==> src/rtl/control_hora.sv <==
`default_nettype none
// ============================================================================
// Module      : control_hora
// Description : Time-keeping controller for an RTC. Periodically reads the
//               seconds/minutes/hours registers over a bus interface, lets the
//               user edit the time with four buttons, and writes the edited
//               time back followed by an automatic read-back.
//
//   Ports
//     reloj            in   system clock, rising edge
//     resetM           in   synchronous active-high reset
//     tick             in   one-cycle periodic refresh request
//     edit_req         in   one-cycle request to enter edit mode
//     commit           in   one-cycle request to write edited time
//     IN_bot_hora[3:0] in   level buttons: 0 right, 1 up, 2 left, 3 down
//     bus_done         in   one-cycle completion strobe from the bus
//     bus_start        out  one-cycle access start strobe
//     READ             out  1 = read access, 0 = write access
//     Selec_Demux_DD   out  3 seg, 4 min, 5 hora, 6 none, 7 edit display
//     Contador_pos_h   out  edit cursor: 0 seg, 1 min, 2 hora
//     enable_cont_hora out  one-cycle step enable for field under cursor
//     cont_dir         out  step direction, 1 = up, 0 = down
//     enable_cont_16   out  high while editing (blink counter enable)
//     busy             out  high in any bus-access state
//     error            out  sticky bus-timeout flag
//
//   Build option
//     CONTROL_HORA_WATCHDOG_EN : when defined, an access state that sees no
//     bus_done for 255 cycles returns to IDLE and sets error. Otherwise
//     accesses wait indefinitely and error is constant 0.
//
// Revision    : 1.0 - initial release
// ============================================================================
module control_hora (
    input  logic       reloj,
    input  logic       resetM,
    input  logic       tick,
    input  logic       edit_req,
    input  logic       commit,
    input  logic [3:0] IN_bot_hora,
    input  logic       bus_done,
    output logic       bus_start,
    output logic       READ,
    output logic [3:0] Selec_Demux_DD,
    output logic [1:0] Contador_pos_h,
    output logic       enable_cont_hora,
    output logic       cont_dir,
    output logic       enable_cont_16,
    output logic       busy,
    output logic       error
);

    localparam logic [2:0] c_st_idle    = 3'd0;
    localparam logic [2:0] c_st_rd_seg  = 3'd1;
    localparam logic [2:0] c_st_rd_min  = 3'd2;
    localparam logic [2:0] c_st_rd_hora = 3'd3;
    localparam logic [2:0] c_st_edit    = 3'd4;
    localparam logic [2:0] c_st_wr_seg  = 3'd5;
    localparam logic [2:0] c_st_wr_min  = 3'd6;
    localparam logic [2:0] c_st_wr_hora = 3'd7;

    logic [2:0] r_state;
    logic [2:0] w_next;
    logic       r_first;      // first cycle after a state change
    logic       r_pend_tick;
    logic       r_pend_edit;
    logic [3:0] r_btn_prev;
    logic [1:0] r_pos;

    logic       w_busy;
    logic       w_is_read;
    logic       w_timeout;
    logic       w_edit_act;
    logic [3:0] w_rise;
    logic       w_act_right;
    logic       w_act_left;
    logic       w_act_up;
    logic       w_act_down;

    assign w_busy    = (r_state != c_st_idle) && (r_state != c_st_edit);
    assign w_is_read = (r_state == c_st_rd_seg) || (r_state == c_st_rd_min) ||
                       (r_state == c_st_rd_hora);

    // Button actions: one per rising edge, fixed priority right > left >
    // up > down. Nothing acts in the commit cycle.
    assign w_edit_act  = (r_state == c_st_edit) && !commit;
    assign w_rise      = IN_bot_hora & ~r_btn_prev;
    assign w_act_right = w_edit_act && w_rise[0];
    assign w_act_left  = w_edit_act && !w_rise[0] && w_rise[2];
    assign w_act_up    = w_edit_act && !w_rise[0] && !w_rise[2] && w_rise[1];
    assign w_act_down  = w_edit_act && !w_rise[0] && !w_rise[2] && !w_rise[1] &&
                         w_rise[3];

    // ------------------------------------------------------------------
    // State register
    // ------------------------------------------------------------------
    always_ff @(posedge reloj) begin
        if (resetM) begin
            r_state <= c_st_idle;
            r_first <= 1'b0;
        end else begin
            r_state <= w_next;
            r_first <= (w_next != r_state);
        end
    end

    // ------------------------------------------------------------------
    // Next-state logic
    // ------------------------------------------------------------------
    always_comb begin
        w_next = r_state;
        case (r_state)
            c_st_idle: begin
                if (edit_req || r_pend_edit) begin
                    w_next = c_st_edit;
                end else if (tick || r_pend_tick) begin
                    w_next = c_st_rd_seg;
                end
            end
            c_st_rd_seg: begin
                if (bus_done)       w_next = c_st_rd_min;
                else if (w_timeout) w_next = c_st_idle;
            end
            c_st_rd_min: begin
                if (bus_done)       w_next = c_st_rd_hora;
                else if (w_timeout) w_next = c_st_idle;
            end
            c_st_rd_hora: begin
                if (bus_done || w_timeout) w_next = c_st_idle;
            end
            c_st_edit: begin
                if (commit) w_next = c_st_wr_seg;
            end
            c_st_wr_seg: begin
                if (bus_done)       w_next = c_st_wr_min;
                else if (w_timeout) w_next = c_st_idle;
            end
            c_st_wr_min: begin
                if (bus_done)       w_next = c_st_wr_hora;
                else if (w_timeout) w_next = c_st_idle;
            end
            c_st_wr_hora: begin
                if (bus_done || w_timeout) w_next = c_st_idle;
            end
            default: w_next = c_st_idle;
        endcase
    end

    // ------------------------------------------------------------------
    // Output logic
    // ------------------------------------------------------------------
    always_comb begin
        bus_start      = 1'b0;
        READ           = 1'b1;
        Selec_Demux_DD = 4'd6;
        busy           = w_busy;
        enable_cont_16 = 1'b0;
        case (r_state)
            c_st_rd_seg: begin
                Selec_Demux_DD = 4'd3;
                bus_start      = r_first;
            end
            c_st_rd_min: begin
                Selec_Demux_DD = 4'd4;
                bus_start      = r_first;
            end
            c_st_rd_hora: begin
                Selec_Demux_DD = 4'd5;
                bus_start      = r_first;
            end
            c_st_wr_seg: begin
                Selec_Demux_DD = 4'd3;
                READ           = 1'b0;
                bus_start      = r_first;
            end
            c_st_wr_min: begin
                Selec_Demux_DD = 4'd4;
                READ           = 1'b0;
                bus_start      = r_first;
            end
            c_st_wr_hora: begin
                Selec_Demux_DD = 4'd5;
                READ           = 1'b0;
                bus_start      = r_first;
            end
            c_st_edit: begin
                Selec_Demux_DD = 4'd7;
                enable_cont_16 = 1'b1;
            end
            default: begin
            end
        endcase
        enable_cont_hora = w_act_up | w_act_down;
        cont_dir         = w_act_up;
    end

    assign Contador_pos_h = r_pos;

    // ------------------------------------------------------------------
    // Pending requests, button edge history and edit cursor
    // ------------------------------------------------------------------
    always_ff @(posedge reloj) begin
        if (resetM) begin
            r_btn_prev  <= 4'd0;
            r_pend_tick <= 1'b0;
            r_pend_edit <= 1'b0;
            r_pos       <= 2'd0;
        end else begin
            r_btn_prev <= IN_bot_hora;

            // Leaving IDLE consumes any pending tick, including the case
            // where edit wins and the refresh is dropped. Completion of the
            // write sequence requests the read-back.
            if ((r_state == c_st_idle) && (w_next != c_st_idle)) begin
                r_pend_tick <= 1'b0;
            end else if (w_busy && (tick || ((r_state == c_st_wr_hora) && bus_done))) begin
                r_pend_tick <= 1'b1;
            end

            if ((r_state == c_st_idle) && (w_next == c_st_edit)) begin
                r_pend_edit <= 1'b0;
            end else if (w_is_read && edit_req) begin
                r_pend_edit <= 1'b1;
            end

            if (r_state == c_st_edit) begin
                if (commit) begin
                    r_pos <= 2'd0;
                end else if (w_act_right) begin
                    r_pos <= (r_pos == 2'd2) ? 2'd0 : r_pos + 2'd1;
                end else if (w_act_left) begin
                    r_pos <= (r_pos == 2'd0) ? 2'd2 : r_pos - 2'd1;
                end
            end
        end
    end

`ifdef CONTROL_HORA_WATCHDOG_EN
    logic [7:0] r_wdog;
    logic       r_error;

    // Counter restarts on every state change, so each access gets its own
    // 255-cycle window; the timeout fires in the 255th cycle.
    assign w_timeout = w_busy && (r_wdog == 8'd254) && !bus_done;
    assign error     = r_error;

    always_ff @(posedge reloj) begin
        if (resetM) begin
            r_wdog  <= 8'd0;
            r_error <= 1'b0;
        end else begin
            if ((w_next != r_state) || !w_busy) begin
                r_wdog <= 8'd0;
            end else begin
                r_wdog <= r_wdog + 8'd1;
            end
            if (w_timeout) begin
                r_error <= 1'b1;
            end
        end
    end
`else
    assign w_timeout = 1'b0;
    assign error     = 1'b0;
`endif

endmodule
`default_nettype wire

==> config.mk <==
export PLATFORM = asap7
export DESIGN_NAME = control_hora
export DESIGN_NICKNAME = d
export VERILOG_FILES = /design/src/rtl/control_hora.sv
export SDC_FILE = /design/constraint.sdc
export NUM_CORES = 1
export LEC_CHECK = 0
export ABC_AREA = 0
export BUFFER_PORTS_ARGS = -buffer_cell BUFx2_ASAP7_75t_R
export CORE_MARGIN = 2
export CORE_UTILIZATION = 54
export CORNER = TC
export DETAILED_ROUTE_END_ITERATION = 10
export GPL_ROUTABILITY_DRIVEN = 0
export GPL_TIMING_DRIVEN = 1
export PLACE_DENSITY = 0.83
export SYNTH_ARGS = -nofsm -noshare
export SYNTH_HDL_FRONTEND = slang
export SYNTH_SLANG_ARGS = --single-unit
==> constraint.sdc <==
# times in ps, capacitances in fF
create_clock -name reloj -period 350 [get_ports reloj]
set_input_delay 35 -clock reloj [delete_from_list [all_inputs] [get_ports reloj]]
set_output_delay 35 -clock reloj [all_outputs]
set_load 0.5 [all_outputs]
# Word level (Yosys, flattened, before mapping)
# Index checks and enable logic that the tools add are counted.
[op_classes]
add_sub_neg = 2
muxes = 18
n_reduce_logical = 36
eq_ne = 11
n_bitwise = 3
[op_table]
columns = ["cell", "count"]
rows = [
  ["3-bit 2-to-1 mux", 8],
  ["3-bit one-hot mux with 7 select lines", 1],
  ["3-bit equality test, second input constant", 5],
  ["1-bit logical AND", 14],
  ["3-bit one-hot mux with 4 select lines", 1],
  ["2-bit 2-to-1 mux", 5],
  ["2-bit OR reduction", 5],
  ["3-bit nonzero test", 3],
  ["3-bit by 2-bit equality test with 1-bit output, second input constant", 2],
  ["6-bit OR reduction", 1],
  ["1-bit logical OR", 5],
  ["4-bit AND", 1],
  ["1-bit zero test", 4],
  ["4-bit NOT", 1],
  ["3-bit by 1-bit equality test with 1-bit output, second input constant", 1],
  ["3-bit zero test", 1],
  ["1-bit 2-to-1 mux", 3],
  ["3-bit inequality test", 1],
  ["3-bit inequality test, second input constant", 1],
  ["3-bit OR reduction", 1],
  ["2-bit by 1-bit adder with 2-bit output, second input constant", 1],
  ["2-bit equality test, second input constant", 1],
  ["2-bit zero test", 1],
  ["2-bit AND reduction", 1],
  ["2 further kinds", 2],
]
[totals]
elab_cells = 76
ff_bits = 12
input_bits = 10
out_inout_bits = 13

# Logic depth before layout (Yosys ltp)
# Gate-level depths: netlist of run 1.
[depth]
word_depth = 8
mapped_depth = 7
ltp_nobuf = 6

# Least setup slack after synthesis of run 1
# OpenSTA, ideal clock, no wires.
[synth_timing]
path_type = "register -> register"
from = "register r_state[1]"
to = "register r_pos[1] (netlist: Contador_pos_h[1])"
path_buffers = 1
required_time_ps = 331.2
arrival_ps = 232.9
path_stages_with_launch = 8
setup_ps = 18.8
synth_period_minus_slack_ps = 251.8
setup_slack_ps = 98.2
cell_sequence = "DFFHQNx1 -> BUFx6f -> AND2x4 -> INVx6 -> OR4x1 -> OR4x1 -> OAI21x1 -> OA21x2"
[synth_via]
elab_chain_len = 6
word_cells_on_any_way = 9
classes_between = "eq/ne (1); mux (2); reduce/logical (6)"
[synth_lines]
columns = ["element", "line_no", "source"]
rows = [
  ["from (decl)", "62", "logic [2:0] r_state;"],
  ["from (signal assigned)", "99", "r_state <= c_st_idle;"],
  ["from (signal assigned)", "102", "r_state <= w_next;"],
  ["3-bit equality test (*)", "86, 226", ""],
  ["1-bit logical AND", "86", "assign w_edit_act = (r_state == c_st_edit) && !commit;"],
  ["1-bit logical AND (2 in a row)", "89", "assign w_act_left = w_edit_act && !w_rise[0] && w_rise[2];"],
  ["3-bit nonzero test (no line)", "--", ""],
  ["2-bit AND reduction (no line)", "--", ""],
  ["to (signal assigned)", "230", "r_pos <= (r_pos == 2'd2) ? 2'd0 : r_pos + 2'd1;"],
  ["to (signal assigned)", "232", "r_pos <= (r_pos == 2'd0) ? 2'd2 : r_pos - 2'd1;"],
  ["to (decl)", "68", "logic [1:0] r_pos;"],
]
# Every way passes the cells marked *; elsewhere a longest branch is shown, timed or not.
# A chain may end at the register's enable or synchronous reset.

# Worst setup path in the final report of run 1
[layout_timing]
from = "register r_state[2]"
to = "output port enable_cont_hora"
[layout_via]
elab_chain_len = 7
word_cells_on_any_way = 8
classes_between = "eq/ne (1); bitwise (1); reduce/logical (6)"
[layout_lines]
columns = ["element", "line_no", "source"]
rows = [
  ["3-bit equality test (*)", "86", ""],
  ["1-bit logical AND (*)", "86", ""],
  ["1-bit logical AND (*) (2 in a row)", "90, 91", ""],
  ["1-bit logical AND (2 in a row)", "91", "assign w_act_down = w_edit_act && !w_rise[0] && !w_rise[2] && !w_rise[1] &&"],
  ["1-bit bitwise OR (*)", "193", "enable_cont_hora = w_act_up | w_act_down;"],
  ["to (decl)", "46", "output logic enable_cont_hora,"],
]
# Marks and branches as above.

==> metrics.txt, run 1 <==
sequential share of power=between 40% and 50%; leakage power total=between 10 and 15 nW; I/O Buffers=20; FILL cells=approximately 110; CTS tree=done; M4 routed WL=17 um; setup TNS=0 ps; total net switching power=roughly 32 uW; max frequency=about 3700 MHz; grt total ovfl=0; Setup Viol. Count Final=0; die area=slightly below 70 um^2; DRT M2 WL=~66 um; Synth Cell Area=about 10 um^2; die height=roughly 8.3 um; Via density=approximately 5.6; PnR worst setup slack=about 80 ps; Critical Path End Type=output pin; # DRC=0; Iteration-0 DRC Markers=8; cell-internal power=roughly 72 uW; critical path type=register to output pin; worst skew pair latency=40 ps; Routed Antenna Nets=0; status=finished clean; RSZ-0062 raised after global routing=no; vias in the first global route=about 740; Startpoint Class=register; drt total wl=201 um; Area contributors post-synth=DFFHQNx1 36%, AND2x2 6.3%, AND3x1 6.3%; Yosys warning count=1; worst slack, placed=87.2 ps; H-tree levels=1; worst slew pin tran=68.6 ps; Post-Syn Instances=81; drt wl/cell=about 1.5 um; WP data arrival=~240 ps; Final Max Tran Viols=0; Req. time, crit path=315 ps; first-pass GRT wire length=roughly 320 um; max-cap viol count=0; FF+latch count, synth=12; leading area contributor after synthesis=DFFHQNx1; combinational power share=between 30% and 40%; Vias=between 700 and 800; Util after Layout=approximately 71%; Routed M3 length=slightly below 100 um; Hold Path Class=input pin to register; drt pass-1 iters=2; Min Clock Period, post-route=roughly 270 ps; quantity of gates resized following cts=0; Ant. Diodes=0; Mapped Avg Cell Area=around 0.12 um^2; Nets=approximately 110; Max-slew headroom=78.6%; core area=roughly 17 um^2; endpoints failing hold=0; synthesis-to-layout area growth=22.9%; Synth async-reset ratio=0%; Primary FF master, synth=DFFHQNx1; post-CTS setup buffer count=0; area share of the largest cell type after synthesis=35.9%; Cell Rows=15; fin crit share=approximately 77%; starting density of the core=57.9%; I/O pin total=23; clk buf depth=2; HPWL after DPL=~170 um; CTS Hold Bufs=0; Total Routing Usage GR=about 3.8%; Clock Skew=~2.5 ps; CTS Root Buffer Type=BUFx2; Netlist cell types=27; Clk pwr share=slightly above 20%; CP max FO=7; cts bufs inserted=3; Max VDD drop=approximately 2.2 mV; Power Dens Cells=around 8700 nW/um^2; largest net degree at the start of global routing=11; Clock Pin Slew Worst Setup and Hold Paths=20 ps; clock sinks=12; share of cells above drive strength 1=40.6%; sw frac=a little under a third; Die X=8.25 um; Seq/Total Area, Yosys=around 36%
-- worst paths after layout --
path                     from  cells past startpoint  slack, ps           endpoint
setup / recovery   r_state[2]                      5         79   enable_cont_hora
hold / removal         resetM                      2          6         r_state[0]
setup reg to reg   r_state[1]                      6         89  Contador_pos_h[1]
hold reg to reg   r_pend_edit                      3         81        r_pend_edit
-- power by group through the flow --
stage                     clock network [mW]  logic [mW]  registers, mW
after floorplan                            0      0.0278         0.0493
after global placement                     0      0.0338         0.0510
after detailed placement                   0      0.0341         0.0511
after CTS                             0.0214      0.0342         0.0495
after global routing                  0.0227      0.0357         0.0497
final                                 0.0211      0.0338         0.0495
-- registers in the layout (all words and copies together), names as in the netlist --
signal / count
Contador_pos_h: 2
r_btn_prev: 4
r_first: 1
r_pend_edit: 1
r_pend_tick: 1
r_state: 3
-- placed cells by master, fill, tap and decap left out, drive strengths merged --
cell / count
AND2: 8
AND3: 7
AND4: 2
AO21: 5
AO22: 1
AO221: 2
AOI21: 3
BUF: 23
DFFHQN: 12
INV: 13
NAND2: 5
NOR2: 5
OA21: 3
OA211: 2
OAI21: 1
OAI22: 1
OR2: 1
OR3: 1
OR4: 2
TIELO: 2
XNOR2: 2
-- cells in the mapped netlist (2+ instances only) --
master,number
OR4x1,2
OA211x2,2
BUFx2,3
AOI21x1,3
AO21x1,5
NAND2x1,5
NOR2x1,5
INVx1,12
AND3x1,7
AND2x2,7
DFFHQNx1,12
OA21x2,3
-- per-stage QoR --
stage                     instances  hold WS (ps)  power [mW]  cell area (um^2)
after floorplan                  82          29.7      0.0771              9.80
after global placement          128          50.9      0.0847              11.8
after detailed placement        128          51.4      0.0851              11.8
after CTS                       131          4.94       0.105              12.0
after global routing            131          3.27       0.108              12.0
final                           131          5.86       0.104              12.0
-- worst max-delay path, stage by stage, from the launching register on --
cell and delay [ps]:
DFFHQNx1 78, INVx1 33, NAND2x1 26, NOR2x1 18
AND2x2 23, BUFx2 18
-- per-layer routing --
| layer | GRT usage (%) | vias up | part of all wire [%] |
|---|---|---|---|
| M7 | 0 | - | 0 |
| M6 | 0 | 0 | 0 |
| M5 | 2.63 | 0 | 9.0 |
| M4 | 1.51 | 17 | 8.5 |
| M3 | 8.07 | 44 | 49 |
| M2 | 6.28 | 366 | 33 |
| M1 | - | 304 | - |
-- cell families after synthesis --
logic type | share of synthesized area (%)
buf+inv | 10.3
compound gates | 20.8
xor+xnor | 3.44
simple gates | 29.1
other cells | 0.448
flops | 35.9
-- final cells by class --
class                           count  area [um^2]  share of cell area, %
Multi-Input combinational cell     51         5.21                   43.4
Sequential cell                    12         3.50                   29.2
Timing Repair Buffer               20         1.46                   12.2
Tap cell                           30        0.875                   7.30
Inverter                           13        0.642                   5.35
Clock buffer                        3        0.219                   1.82
Tie cell                            2       0.0875                  0.730
Note: power is estimated with default switching activity, not from simulation.
==> inputs of run 2 (changes only) <==
ABC_AREA = 1   (was 0)
CORE_UTILIZATION = 47   (was 54)
PLACE_DENSITY = 0.76   (was 0.83)
clock period = 228 ps   (was 350 ps; I/O delays follow)
==> run 2 against run 1 <==
  * Final cell count rose by 26%
  * Register-to-register slack got worse by 79 ps
  * Highest routed layer unchanged
  * Clock-buffer cell count did not move
  * Critical path depth did not move
  * Sequential power rose by 47%
  * Flip-flop and latch count did not move
==> metrics.txt, run 2 <==
status=finished clean; worst skew pair latency=40 ps (about the same); Hold Path Class=input pin to register; register-to-register setup slack=11 ps (-79 ps); leading area contributor after synthesis=DFFHQNx1; fin crit share=96.8%; multi-input logic area=6.50 um^2 (+25%); Setup Viol. Count Final=0 (unchanged); cts bufs inserted=3 (unchanged); leakage power total=13.5 nW (+31%); setup TNS=0 ps (unchanged); H-tree levels=1 (unchanged); Req. time, crit path=205 ps (-110 ps); Synth async-reset ratio=0% (unchanged); drt total wl=227 um (+13%); most common cell in the netlist=INVx1; Critical Path End Type=output pin; Ant. Diodes=0 (unchanged); Min Hold Slack=3.34 ps (-2.51 ps); Netlist cell types=22 (-19%); worst slack, placed=18.7 ps (-68.6 ps); I/O Buffers=20 (unchanged); Startpoint Class=register; Cell Rows=17 (+2); clock sinks=12 (unchanged); main combinational cell family by area after synthesis=simple AND/OR/NAND/NOR gates; die height=8.85 um (+7.2%); Via density=5.22 (-6.4%); Worst R2R Path Depth=7 (+1); Mapped Avg Cell Area=0.120 um^2 (-0.38%); Area contributors post-synth=DFFHQNx1 32%, AOI21x1 11%, NAND2x1 9.5%; area share of the largest cell type after synthesis=31.7% (-4.2 points); CP max FO=3 (-4); share of cells above drive strength 1=48.9% (+8.3 points); Clock Skew=2.08 ps (-0.466 ps); Seq/Total Area, Yosys=31.7% (-4.2 points); Final Cell Area=15.2 um^2 (+27%); Total Routing Usage GR=3.61% (-0.18 points); reg-to-reg startpoint=r_state[0]; DRT M2 WL=89 um (+35%); max reg flops=4 (unchanged); Top reg by flops=r_btn_prev; synthesis-to-layout area growth=37.6%; die area=78.2 um^2 (+15%); first-pass GRT wire length=358 um (+12%); # DRC=0 (unchanged); commonest non-fill, non-tap cell in the layout=BUFx2; Post-Syn Instances=92 (+14%); critical path type=register to output pin; starting density of the core=50.6% (-7.3 points); vias in the first global route=806 (+8.6%); Compound-Gate Fraction of Synth Area=20.5% (-0.30 points); CTS tree=done; Synth Cell Area=11.0 um^2 (+13%); crit path from=r_state[0]; FF+latch count, synth=12 (unchanged); Nets=143 (+27%); endpoints failing hold=0 (unchanged); worst slew pin tran=62.3 ps (-6.31 ps); Routed M3 length=100 um (+2.0%); clk buf depth=2 (unchanged); drt pass-1 iters=2 (unchanged); HPWL after DPL=175 um (+2.8%); I/O pin total=23 (unchanged); Routed Antenna Nets=0 (unchanged); WP data arrival=198 ps (-38 ps); core area=21.8 um^2 (+30%); CTS Root Buffer Type=BUFx2; grt total ovfl=0 (unchanged); commonest non-fill, non-tap cells in the layout=26 x BUFx2, 15 x BUFx3, 12 x NAND2x1; Max-slew headroom=80.5% (+2.0 points); dpl cell area=13.5 um^2 (+14%); Die X=8.85 um (+7.2%); synth cell count leaders=13 x INVx1, 12 x DFFHQNx1, 12 x NAND2x1, 10 x AOI21x1, 8 x AND2x2; max frequency=roughly 4500 MHz; Primary FF master, synth=DFFHQNx1; end point of the critical path=Selec_Demux_DD[0]; r2r endpoint=Contador_pos_h[1]; Max VDD drop=3.75 mV (+67%); PnR worst setup slack=7.20 ps (-72.0 ps); Adder-Cell Fraction of Synth Area=0% (unchanged); post-synthesis simple-gate area fraction=36.5% (+7.3 points); Final Max Tran Viols=0 (unchanged); Yosys warning count=1 (unchanged); Min Clock Period, post-route=around 220 ps; max-cap viol count=0 (unchanged); Vias=862 (+18%); largest net degree at the start of global routing=9 (-2); register area=3.51 um^2 (+0.42%); M4 routed WL=22 um (+29%); Power Dens Cells=12100 nW/um^2 (+39%); Util after Layout=69.7% (-1.5 points); FILL cells=137 (+20%); Iteration-0 DRC Markers=26 (+18); xor and xnor fraction of the mapped netlist area=1.45% (-2.0 points); drt wl/cell=1.38 um (-10%); Clock Pin Slew Worst Setup and Hold Paths=22 ps (+2 ps)
[run 2: changes by cell type in the layout (fill, tap and decap cells not counted), moves of 2 or more]
cell	previous run	this run
AO21x1	5	3
NAND3x1	0	3
BUFx3	0	15
NAND2x2	0	2
BUFx6f	0	2
OR4x1	2	0
INVx2	0	2
AOI21x1	3	10
NOR2x2	0	2
NAND2x1	5	12
BUFx2	23	26
AND3x1	7	5
[run 2: worst min-delay path by stage]
stage               slack, ps           start  cells past startpoint                end
floorplan                  18          resetM                      1  Contador_pos_h[1]
global route              0.8  IN_bot_hora[2]                      2      r_btn_prev[2]
CTS                       0.4  IN_bot_hora[3]                      2      r_btn_prev[3]
detailed placement         42          resetM                      2  Contador_pos_h[1]
global placement           42          resetM                      2  Contador_pos_h[1]
finish                      3  IN_bot_hora[2]                      2      r_btn_prev[2]
[run 2: critical path: stages, from the launching register on]
cell and delay [ps]:
DFFHQNx2 67, BUFx3 24, INVx2 8, BUFx3 18
AO21x1 21, BUFx2 18
[run 2: per-stage QoR]
step                      cells  power [mW]
after floorplan              93       0.121
after global placement      146       0.136
after detailed placement    146       0.136
after CTS                   157       0.176
after global routing        165       0.190
final                       165       0.183
[run 2: final cells by class]
cell class | instances | area share [%]
sequential | 12 | 23.1
inverter | 13 | 3.93
multi-input combinational | 61 | 42.8
tie | 2 | 0.576
clock buffer | 3 | 1.44
timing repair buffer | 40 | 21.6
tap | 34 | 6.53
[run 2: logic make-up after synthesis]
logic type      after synthesis
other cells                   1
compound gates               20
xor+xnor                      1
flops                        12
simple gates                 40
buf+inv                      18
[run 2: routing by layer]
metal / vias to the layer above / GRT usage [%] / part of all wire, %
M7: - / 0 / 0
M6: 0 / 0 / 0
M5: 0 / 2.34 / 6.6
M4: 13 / 1.63 / 9.7
M3: 43 / 6.49 / 44
M2: 442 / 7.30 / 39
M1: 364 / - / -
[run 2: power by group]
group	switching, mW	leakage (nW)	total, mW	internal (mW)
Clock	0.0201	0.205	0.0337	0.0136
Sequential	0.00360	2.75	0.0727	0.0691
Combinational	0.0369	10.6	0.0770	0.0401
[run 2: timing repair]
item	CTS	global route
setup buffers	7	6
hold buffers	1	2
gates resized for setup	2	3
endpoints found under the setup margin	4	4
endpoints found under the hold margin	3	2
pin swaps	2	2
